==> config.mk <==
export PLATFORM = asap7
export DESIGN_NAME = dftm_sdram_arbiter
export DESIGN_NICKNAME = d
export VERILOG_FILES = /design/src/rtl/dftm_sdram_arbiter.sv
export SDC_FILE = /design/constraint.sdc
export NUM_CORES = 1
export LEC_CHECK = 0
export ABC_CLOCK_PERIOD_IN_PS = 340
export BUFFER_PORTS_ARGS = -buffer_cell BUFx3_ASAP7_75t_R
export CORE_ASPECT_RATIO = 1.5
export CORE_UTILIZATION = 50
export CORNER = TC
export CTS_BUF_LIST = BUFx16f_ASAP7_75t_R
export CTS_CLUSTER_DIAMETER = 10
export DETAILED_ROUTE_END_ITERATION = 16
export PLACE_DENSITY = 0.88
export SYNTH_ARGS = -nofsm -noshare
export SYNTH_HDL_FRONTEND = slang
export SYNTH_SLANG_ARGS = --single-unit
==> constraint.sdc <==
# times in ps, capacitances in fF
create_clock -name clk_i -period 340 [get_ports clk_i]
set_clock_uncertainty 20 [all_clocks]
set_input_delay 34 -clock clk_i [delete_from_list [all_inputs] [get_ports clk_i]]
set_output_delay 34 -clock clk_i [all_outputs]
set_load 0.5 [all_outputs]
==> src/rtl/dftm_sdram_arbiter.sv <==
// Two-port arbiter in front of one SDRAM host interface: serialises whole transactions,
// routes read data/done back to the winner, and aborts transactions the SDRAM never finishes.
module dftm_sdram_arbiter #(
    parameter int ADDR_W   = 24,
    parameter int DATA_W   = 16,
    parameter int PRIO_P0  = 0,
    parameter int MAX_WAIT = 4,
    parameter int TIMEOUT  = 1023
) (
    input  logic              clk_i,
    input  logic              rst_n_i,
    input  logic              p0_rd_i,
    input  logic              p0_wr_i,
    input  logic [ADDR_W-1:0] p0_addr_i,
    input  logic [DATA_W-1:0] p0_data_i,
    output logic [DATA_W-1:0] p0_data_o,
    output logic              p0_done_o,
    output logic              p0_err_o,
    input  logic              p1_rd_i,
    input  logic              p1_wr_i,
    input  logic [ADDR_W-1:0] p1_addr_i,
    input  logic [DATA_W-1:0] p1_data_i,
    output logic [DATA_W-1:0] p1_data_o,
    output logic              p1_done_o,
    output logic              p1_err_o,
    output logic              sdram_rd_o,
    output logic              sdram_wr_o,
    output logic [ADDR_W-1:0] sdram_addr_o,
    output logic [DATA_W-1:0] sdram_data_o,
    input  logic [DATA_W-1:0] sdram_data_i,
    input  logic              sdram_done_i,
    output logic              grant_o,
    output logic              busy_o,
    output logic              timeout_o
);

    typedef enum logic [1:0] {ST_IDLE, ST_BUSY, ST_RELEASE} state_t;

    // The timer holds the number of completed BUSY cycles, so the abort fires on the
    // TIMEOUT-th BUSY cycle and the command stays up for exactly TIMEOUT cycles.
    localparam logic [9:0] TIMER_LAST = 10'(TIMEOUT - 1);
    localparam logic [3:0] WAIT_MAX   = 4'(MAX_WAIT);

    state_t      r_state;
    state_t      w_next_state;
    logic        r_last_grant;
    logic [3:0]  r_wait_cnt;
    logic [9:0]  r_timer;

    logic        w_req0;
    logic        w_req1;
    logic        w_win;
    logic        w_win_rd;
    logic        w_timer_hit;

    assign w_req0      = p0_rd_i | p0_wr_i;
    assign w_req1      = p1_rd_i | p1_wr_i;
    assign w_win_rd    = w_win ? p1_rd_i : p0_rd_i;
    assign w_timer_hit = (r_timer == TIMER_LAST);
    assign busy_o      = (r_state != ST_IDLE);

    always_comb begin
        w_win = 1'b0;
        if (PRIO_P0 != 0) begin
            w_win = w_req1 && (!w_req0 || (r_wait_cnt == WAIT_MAX));
        end else if (w_req0 && w_req1) begin
            w_win = ~r_last_grant;
        end else begin
            w_win = w_req1;
        end
    end

    always_ff @(posedge clk_i or negedge rst_n_i) begin
        if (!rst_n_i) r_state <= ST_IDLE;
        else          r_state <= w_next_state;
    end

    // NOTE: every combinational output gets a default first so no path leaves it unassigned (no latch).
    always_comb begin
        w_next_state = r_state;
        case (r_state)
            ST_IDLE:    if (w_req0 || w_req1)              w_next_state = ST_BUSY;
            ST_BUSY:    if (sdram_done_i || w_timer_hit)   w_next_state = ST_RELEASE;
            ST_RELEASE:                                     w_next_state = ST_IDLE;
            default:                                        w_next_state = ST_IDLE;
        endcase
    end

    // NOTE: sequential state uses non-blocking assignments so every register samples pre-edge values.
    always_ff @(posedge clk_i or negedge rst_n_i) begin
        if (!rst_n_i) begin
            r_last_grant <= 1'b1;
            r_wait_cnt   <= '0;
            r_timer      <= '0;
            sdram_rd_o   <= 1'b0;
            sdram_wr_o   <= 1'b0;
            sdram_addr_o <= '0;
            sdram_data_o <= '0;
            grant_o      <= 1'b0;
            timeout_o    <= 1'b0;
            p0_data_o    <= '0;
            p0_done_o    <= 1'b0;
            p0_err_o     <= 1'b0;
            p1_data_o    <= '0;
            p1_done_o    <= 1'b0;
            p1_err_o     <= 1'b0;
        end else begin
            p0_done_o <= 1'b0;
            p0_err_o  <= 1'b0;
            p1_done_o <= 1'b0;
            p1_err_o  <= 1'b0;
            case (r_state)
                ST_IDLE: begin
                    if (w_req0 || w_req1) begin
                        sdram_addr_o <= w_win ? p1_addr_i : p0_addr_i;
                        sdram_data_o <= w_win ? p1_data_i : p0_data_i;
                        sdram_rd_o   <= w_win_rd;
                        sdram_wr_o   <= ~w_win_rd;
                        grant_o      <= w_win;
                        r_last_grant <= w_win;
                        r_timer      <= '0;
                        if (PRIO_P0 != 0) begin
                            if (w_win)
                                r_wait_cnt <= '0;
                            else if (w_req1 && (r_wait_cnt != WAIT_MAX))
                                r_wait_cnt <= r_wait_cnt + 4'd1;
                        end
                    end
                end
                ST_BUSY: begin
                    r_timer <= r_timer + 10'd1;
                    if (sdram_done_i) begin
                        sdram_rd_o <= 1'b0;
                        sdram_wr_o <= 1'b0;
                        if (grant_o) begin
                            p1_done_o <= 1'b1;
                            if (sdram_rd_o) p1_data_o <= sdram_data_i;
                        end else begin
                            p0_done_o <= 1'b1;
                            if (sdram_rd_o) p0_data_o <= sdram_data_i;
                        end
                    end else if (w_timer_hit) begin
                        sdram_rd_o <= 1'b0;
                        sdram_wr_o <= 1'b0;
                        timeout_o  <= 1'b1;
                        if (grant_o) begin
                            p1_done_o <= 1'b1;
                            p1_err_o  <= 1'b1;
                            p1_data_o <= '0;
                        end else begin
                            p0_done_o <= 1'b1;
                            p0_err_o  <= 1'b1;
                            p0_data_o <= '0;
                        end
                    end
                end
                ST_RELEASE: r_timer <= '0;
                default:    r_timer <= '0;
            endcase
        end
    end

endmodule

==> results of run 1 <==
[cell type report]
cell class,count,area share [%]
Clock buffer,9,2.84
Clock inverter,7,0.531
Inverter,90,3.89
Multi-Input combinational cell,315,31.7
Sequential cell,93,34.7
Tap cell,110,3.16
Tie cell,93,4.01
Timing Repair Buffer,222,19.2
[what timing repair did]
action | in CTS | in global routing
endpoints found under the setup margin | 0 | 0
endpoints found under the hold margin | 73 | 0
hold buffers | 17 | 0
setup buffers | 0 | 0
[power groups by stage]
stage / combinational (W) / clock, W / sequential, W
after floorplan: 0.000625 / 0 / 0.000627
after global placement: 0.000894 / 0 / 0.000644
after detailed placement: 0.000913 / 0 / 0.000648
after CTS: 0.000919 / 0.000323 / 0.000644
after global routing: 0.000962 / 0.000333 / 0.000654
final: 0.000916 / 0.000321 / 0.000645
[path summary, 6_finish.rpt]
path,end
max,p1_data_o[3]
min,p0_data_o[10]
max reg2reg,p1_data_o[3]
min reg2reg,timeout_o
max in group asynchronous,r_timer[8]
min in group clk_i,sdram_data_o[4]
[routing by layer]
layer	vias to the layer above	GRT usage (%)
M1	2302	-
M2	3284	21.3
M3	511	22.3
M4	73	4.79
M5	0	3.06
M6	0	0
M7	-	0
[flip-flops by register name, indices dropped and copies added, names as in the netlist]
name and cells:
p1_data_o 16, p0_done_o 1, sdram_wr_o 1, sdram_addr_o 24, p0_err_o 1, grant_o 1, p1_err_o 1, p0_data_o 16
r_timer 10, sdram_rd_o 1, p1_done_o 1, sdram_data_o 16, r_state 2, r_last_grant 1, timeout_o 1
[placed cells by master (no fill, tap or decap), drive strengths merged]
master	count
AOI21	34
INV	97
BUF	231
AND3	3
OR2	3
OAI21	12
OA21	46
OR5	6
AND2	5
OA211	73
OR3	6
AO21	52
NAND3	1
DFFASRHQN	93
TIEHI	93
NOR2	5
NAND2	61
OR4	6
AO32	2
[worst max-delay path, cell delays in order, from the launching register on]
cell,delay [ps]
DFFASRHQNx1,71
OR4x1,48
OR3x4,74
OAI21x1,28
BUFx3,42
AOI21x1,18
[through the flow]
stage	std cells	area [sq um]	total power [W]	util (%)
6_report	939	102	0.00188	68.8
5_1_grt	939	102	0.00195	68.8
4_1_cts	939	102	0.00189	68.8
3_5_place_dp	906	96.8	0.00156	65.6
3_3_place_gp	906	96.8	0.00154	65.6
2_1_floorplan	633	78.7	0.00125	-
[kinds of logic (layout without fill, tap and decap cells)]
group	count (synthesis)	count (layout)	share of synthesized area (%)
AND/OR/NAND/NOR	96	96	11.8
flip-flops	93	93	47.2
other	1	93	0.0586
buffers and inverters	132	328	9.72
AO/OA/AOI/OAI	219	219	31.3
==> results by group, run 1 <==
Timing
  – Setup-failing EPs final: 0
  – Final worst path period share: about 94%
  – Hold WS: -4.62 ps
  – RSZ-0062 raised after global routing: no
  – Pins Over Slew Limit: 0
  – Final Hold Viols: 3
  – Final Worst Setup Slack: 21.1 ps
  – Tmin final: about 320 ps
  – Worst-Margin Slew: 167 ps
  – Relative slew slack: 47.8%
  – Setup TNS: 0 ps
  – Max Freq: 3140 MHz

Floorplanning
  – Site Rows: 55
  – Die Ht: 17.0 microns
  – Die X: 12.0 microns
  – Core Area: 148 sq um
  – Die area: 203 sq um
  – Initial core utilization: 50.6%
  – # IOs: about 180

GRT
  – First-pass GRT wire length: approximately 2.8 mm
  – Number of global-route vias before repair: 5,962
  – GR Util All Layers: 10.5%
  – Largest net degree at the start of global routing: 63
  – GRT overflow: 0

Routing
  – WL M4: 238 microns
  – Top Metal Used: M5
  – DR pass1 iterations: 3
  – DRC: 0
  – Post-DR vias/cell: 6.57
  – M3 routed WL: 889 microns
  – Antenna Nets Post-Route: 0
  – DRT M2 WL: 549 microns
  – Drt wl/cell: 1.86 microns
  – Routed WL: 1.74 mm
  – Via count: 6,170
  – 1st-iter DRT viols: 203

Worst setup path
  – CP arrival: 339 ps
  – Worst EP required: 360 ps
  – Setup CP Type: reg2reg
  – CP Capture Type: flip-flop
  – Worst reg-to-reg setup slack: 21 ps
  – Crit path max fanout: 34
  – Startpoint Class: flip-flop
  – Reg2reg path depth: 5
  – Crit path from: r_timer[4]
  – Worst r2r src: r_timer[4]

CTS
  – Clock latency on the worst-skew pair: between 40 and 50 ps
  – Clock transition at the registers of the reported paths: 12 ps
  – Clk sink count: 93
  – H-Tree Depth: 3
  – Deepest clock path buffer count: 2
  – PostCTS Resize Cnt: 0
  – CTS tree: built
  – Clock root buffer: BUFx16f
  – Num CTS Buffers: 9

Synthesis
  – Avg Synthesized Cell Area: 0.138 sq um
  – Ys Warns: 1
  – Count of cell types in the netlist: 23
  – Most frequent cell after synthesis: DFFASRHQNx1
  – Post-Synthesis Cells: 541
  – Top cells by area, synth: DFFASRHQNx1 (47%), OA211x2 (11%), NAND2x1 (7.1%)
  – Synthesized flop and latch total: 93
  – Mapped Area: ~75 sq um
  – Seq/Total Area, Yosys: between 40 and 50%
  – Synth Flop Type: DFFASRHQNx1
  – Post-synth top cells: DFFASRHQNx1 (93), INVx1 (89), OA211x2 (73)
  – Post-synth top area cell: DFFASRHQNx1
  – Top cell type's share of synthesized area: 47.2%
  – FFs w/ async S/R, synth: 100%

Power
  – Leakage Power: about 74 nW
  – Pwr Density: 18,500 nW/um^2
  – Worst vdd ir: 6.46 mV
  – Sequential share of power: 34.3%
  – Psw: 0.000629 W
  – Clock power frac: 17.1%
  – Logic pwr share: 48.7%
  – Int Power: 0.00125 W
  – Switching fraction of total power: 33.4%

Status
  – Status: complete, but fails checks
  – Violated checks: negative hold slack

Min path
  – Worst hold-check path type: in2async

Layout
  – Area growth, synth to finish: 35.9%
  – Sequential Area: 35.3 sq um
  – # diodes: 0
  – Layout Nets: 927
  – Multi-input gate area: 32.1 sq um
  – Fill count: 709
  – Share of cells above drive strength 1: 44.0%

Run
  – Max-Cap Viols: 0

Place
  – DP HPWL: 1.36 mm
  – DP Worst Slack: between 20 and 30 ps
  – GP Congestion: 0.551
  – IO buf count: 183
No activity file was read; power rests on OpenSTA's default activity.
==> run 2: changes to the inputs <==
PLACE_DENSITY = 0.89   (was 0.88)
==> run 2 against run 1 <==
Compared with the run above: utilization is 0.12 points lower; largest cell class unchanged; global-route usage about the same; clock-buffer cell count is the same; the run still ends with negative hold slack unresolved; clock power about the same; power about the same; hold slack improved by 0.59 ps; sequential power about the same; sequential cell count did not move; sequential share of layout area up 0.060 points; wire length up 0.34%; first-iteration DRC count fell by 6.4%; non-clock buffer count is 1 lower.
==> results by group, run 2 (same netlist as run 1, synthesis figures left out) <==
Worst setup path
  – Startpoint Class: flip-flop
  – Crit path max fanout: 17
  – Worst path slowest cell: OR5x2
  – Crit path from: r_timer[6]
  – Worst EP required: 360 ps
  – Worst reg-to-reg setup slack: around 17 ps
  – Worst r2r src: r_timer[6]
  – Crit path cell chain: OR4x1 -> OR5x2 -> OAI21x1 -> BUFx3 -> AOI21x1
  – Setup CP Type: reg2reg
  – CP Capture Type: flip-flop
  – CP arrival: 343 ps
  – Slowest stage delay, CP: 85 ps

CTS
  – CTS tree: built
  – H-Tree Depth: 3
  – Clock latency on the worst-skew pair: 49 ps
  – Clk sink count: 93
  – Num CTS Buffers: 9
  – Clock transition at the registers of the reported paths: 14 ps
  – Deepest clock path buffer count: 2
  – Clock root buffer: BUFx16f
  – # Post-CTS Setup Buffers: 0

Timing
  – Hold WS: -4.03 ps
  – Final worst path period share: 94.9%
  – Worst-Margin Slew: approximately 170 ps
  – Final Worst Setup Slack: approximately 17 ps
  – Setup-failing EPs final: 0
  – Final Hold Viols: 7
  – Tmin final: 323 ps
  – Max Freq: 3100 MHz
  – Relative slew slack: 48.4%
  – Pins Over Slew Limit: 0
  – Setup TNS: 0 ps
  – RSZ-0062 raised after global routing: no

GRT
  – First-pass GRT wire length: 2.82 mm
  – Number of global-route vias before repair: 5,931
  – Largest net degree at the start of global routing: between 40 and 50
  – GR Util All Layers: 10.5%
  – GRT overflow: 0

Layout
  – # diodes: 0
  – Fin util: roughly 69%
  – Most frequent cells in the layout: BUFx3 (200), DFFASRHQNx1 (93), TIEHIx1 (93)
  – Final Non-Filler Cells: ~940
  – Area growth, synth to finish: 35.7%
  – Multi-input gate area: 32.1 sq um
  – Fill count: 670
  – Register with the most flip-flops: sdram_addr_o
  – Sequential Area: 35.3 sq um
  – Layout Nets: 926
  – Largest register FFs: 24
  – Commonest non-fill, non-tap cell in the layout: BUFx3
  – Share of cells above drive strength 1: 44.1%

Power
  – Total design power: between 0.0015 and 0.002 W
  – Worst vdd ir: 6.32 mV
  – Leakage Power: 73.6 nW
  – Pwr Density: ~19,000 nW/um^2

Floorplanning
  – Site Rows: 55
  – Initial core utilization: 50.6%
  – # IOs: 184
  – Core Area: 148 sq um
  – Die X: 12.0 microns
  – Die area: 203 sq um
  – Die Ht: approximately 17 microns

Place
  – Placed cell count: 905
  – DP HPWL: 1.36 mm
  – GP Congestion: 0.563
  – DP Worst Slack: approximately 13 ps
  – IO buf count: 183

Status
  – Violated checks: negative hold slack
  – Status: complete, but fails checks

Routing
  – Routed WL: 1.75 mm
  – Via count: 6,163
  – DR pass1 iterations: 4
  – Drt wl/cell: 1.87 microns
  – Antenna Nets Post-Route: 0
  – 1st-iter DRT viols: 190
  – DRC: 0
  – Post-DR vias/cell: 6.58

Min path
  – Worst hold-check path type: in2async

Run
  – Max-Cap Viols: 0
-- run 2: power by group --
part | switching (W) | internal (W) | total (W)
Sequential | 0.000106 | 0.000538 | 0.000644
Combinational | 0.000392 | 0.000525 | 0.000916
Clock | 0.000133 | 0.000190 | 0.000322
-- run 2: timing repair --
item	in CTS	in global routing
hold buffers	17	0
gates resized for setup	0	1
hold endpoints to repair	75	0
endpoints found under the setup margin	0	12
-- run 2: metal layers --
layer	vias to the layer above	global-route usage, %	routed length, microns
M2	3287	20.7	542
M6	0	0	0
M1	2299	-	-
M4	79	5.28	241
M7	-	0	0
M5	0	3.08	70
M3	498	22.2	896
-- run 2: path summary, 6_finish.rpt --
check,end,cells past startpoint
setup / recovery,p1_data_o[13],5
hold / removal,p0_data_o[10],2
setup reg to reg,p1_data_o[13],5
hold reg to reg,timeout_o,1
max in group asynchronous,p0_err_o,3
min in group clk_i,p1_data_o[15],3
-- run 2: area by class of cell --
cell class / count / share of cell area, %
Clock buffer: 9 / 2.85
Clock inverter: 6 / 0.489
Inverter: 90 / 3.90
Multi-Input combinational cell: 315 / 31.7
Sequential cell: 93 / 34.8
Tap cell: 110 / 3.17
Tie cell: 93 / 4.01
Timing Repair Buffer: 221 / 19.1
-- run 2: per-stage QoR --
stage	hold slack, ps	instance area, sq um
2_1_floorplan	-12.7	78.7
3_3_place_gp	37.9	96.7
3_5_place_dp	37.5	96.7
4_1_cts	1.02	101
5_1_grt	1.64	101
6_report	-4.03	101
-- run 2: worst max-delay path, delay by kind of cell (launching register included) --
kind | cells | cell delay (ps)
flops | 1 | 72
buf+inv | 1 | 40
simple gates | 2 | 135
compound gates | 2 | 41
==> run 3: changes to the inputs <==
BUFFER_PORTS_ARGS = -buffer_cell BUFx2_ASAP7_75t_R   (was -buffer_cell BUFx3_ASAP7_75t_R)
==> run 3 against run 2 <==
Compared with the run above: the flow still finishes with violations (negative hold slack); global-route usage fell by 0.38 points; clock-buffer cell count did not move; sequential power barely moved; register-to-register slack barely moved; non-clock buffer count fell by 3; power fell by 3.4%; wire length fell by 3.8%; cell count fell by 0.21%; sequential share of layout area rose by 0.84 points; hold slack improved by 2.3 ps; sequential cell count did not move; critical path depth did not move; largest cell class unchanged; highest routed layer unchanged.
==> results by group, run 3 (same netlist as run 1, synthesis figures left out) <==
Power
  – Total design power: 0.00182 W
  – Pwr Density: 18,400 nW/um^2
  – Leakage Power: 66.8 nW
  – Worst vdd ir: roughly 8.3 mV

Timing
  – Final Hold Viols: 2
  – Relative slew slack: between 40% and 50%
  – Pins Over Slew Limit: 0
  – Final Worst Setup Slack: around 17 ps
  – Worst-Margin Slew: between 150 and 200 ps
  – Max Freq: 3090 MHz
  – RSZ-0062 raised after global routing: no
  – Setup-failing EPs final: 0
  – Final worst path period share: between 90 and 100%
  – Setup TNS: 0 ps
  – Hold WS: -1.77 ps
  – Tmin final: 323 ps

Layout
  – Most frequent cells in the layout: BUFx2 (199), DFFASRHQNx1 (93), TIEHIx1 (93)
  – Largest register FFs: 24
  – Area growth, synth to finish: 32.5%
  – Share of cells above drive strength 1: a little over two fifths
  – # diodes: 0
  – Final instance area: 99.0 sq um
  – Layout Nets: 923
  – Register with the most flip-flops: sdram_addr_o
  – Commonest non-fill, non-tap cell in the layout: BUFx2

Worst setup path
  – Reg2reg path depth: 5
  – Setup CP Type: reg2reg
  – CP arrival: 344 ps
  – Crit Reg-Reg Endpoint: p1_data_o[10]
  – Crit path max fanout: 34
  – Worst r2r src: r_timer[2]
  – Startpoint Class: flip-flop
  – Worst EP required: 360 ps
  – CP Capture Type: flip-flop
  – Worst reg-to-reg setup slack: 17 ps

Routing
  – Post-DR vias/cell: 6.43
  – Top Metal Used: M5
  – DRC: 0
  – Drt wl/cell: 1.80 microns
  – M3 routed WL: 819 microns
  – DR pass1 iterations: 4
  – Routed WL: between 1.5 and 2 mm
  – WL M4: 241 microns
  – 1st-iter DRT viols: between 100 and 150
  – DRT M2 WL: 547 microns
  – Antenna Nets Post-Route: 0
  – Via count: 6,012

GRT
  – GR Util All Layers: between 10% and 20%
  – First-pass GRT wire length: 2.69 mm
  – GRT overflow: 0
  – Largest net degree at the start of global routing: 48
  – Number of global-route vias before repair: 5,681

Status
  – Violated checks: negative hold slack
  – Status: complete, but fails checks

CTS
  – Deepest clock path buffer count: 2
  – Num CTS Buffers: 9
  – # Post-CTS Setup Buffers: 0
  – CTS tree: built
  – Clock root buffer: BUFx16f
  – PostCTS Resize Cnt: 0
  – Clock latency on the worst-skew pair: 48 ps
  – Clock transition at the registers of the reported paths: 13 ps
  – Hold_buf cts: 17
  – Clk sink count: 93
  – H-Tree Depth: 3

Floorplanning
  – Site Rows: 55
  – Initial core utilization: 50.6%
  – # IOs: 184
  – Die Ht: 17.0 microns
  – Core Area: 148 sq um
  – Die area: 203 sq um
  – Die X: 12.0 microns

Min path
  – Worst hold-check path type: in2async

Place
  – DP HPWL: about 1.3 mm
  – GP Congestion: 0.560
  – Placed Area: 93.7 sq um
  – IO buf count: 183
  – DP Worst Slack: 27.1 ps

Run
  – Max-Cap Viols: 0
## run 3: cell type report
type	count	area, sq um
fillers	674	48.6
multi-input cells	315	32.1
flip-flops and latches	93	35.3
clock inverters	7	1.11
inverters	90	3.95
well taps	110	3.21
clock buffers	9	2.89
tie cells	93	4.07
repair buffers	218	16.3
## run 3: how the worst max path moves through the flow
| stage | from | endpoint | slack [ps] | cells after the start |
|---|---|---|---|---|
| CTS | r_timer[2] | p1_data_o[13] | 23 | 5 |
| finish | r_timer[2] | p1_data_o[10] | 17 | 5 |
| global placement | r_timer[2] | p1_data_o[15] | 29 | 5 |
| detailed placement | r_timer[2] | p1_data_o[13] | 27 | 5 |
| floorplan | r_timer[5] | p1_data_o[5] | 26 | 7 |
| global route | r_timer[7] | p1_data_o[3] | 13 | 6 |
## run 3: where the power goes
group	internal, W	switching, W	total [W]
Combinational	0.000462	0.000375	0.000837
Sequential	0.000538	0.000109	0.000646
Clock	0.000194	0.000142	0.000336
## run 3: routing by layer
metal / vias to the layer above / global-route usage, %
M4: 81 / 4.95
M6: 0 / 0
M3: 484 / 19.9
M5: 0 / 3.36
M7: - / 0
M1: 2294 / -
M2: 3153 / 21.5
## run 3: critical path: stages (launching register included)
cell	delay (ps)
DFFASRHQNx1	79
OR4x1	49
OR3x4	71
OAI21x1	28
BUFx3	41
AOI21x1	17
## run 3: metrics by stage
step,hold slack [ps],cells,utilization (%)
2_1_floorplan,-12.7,633,-
3_3_place_gp,38.1,902,63.5
3_5_place_dp,36.7,902,63.5
4_1_cts,4.02,935,67.1
5_1_grt,0.602,935,67.1
6_report,-1.77,935,67.1
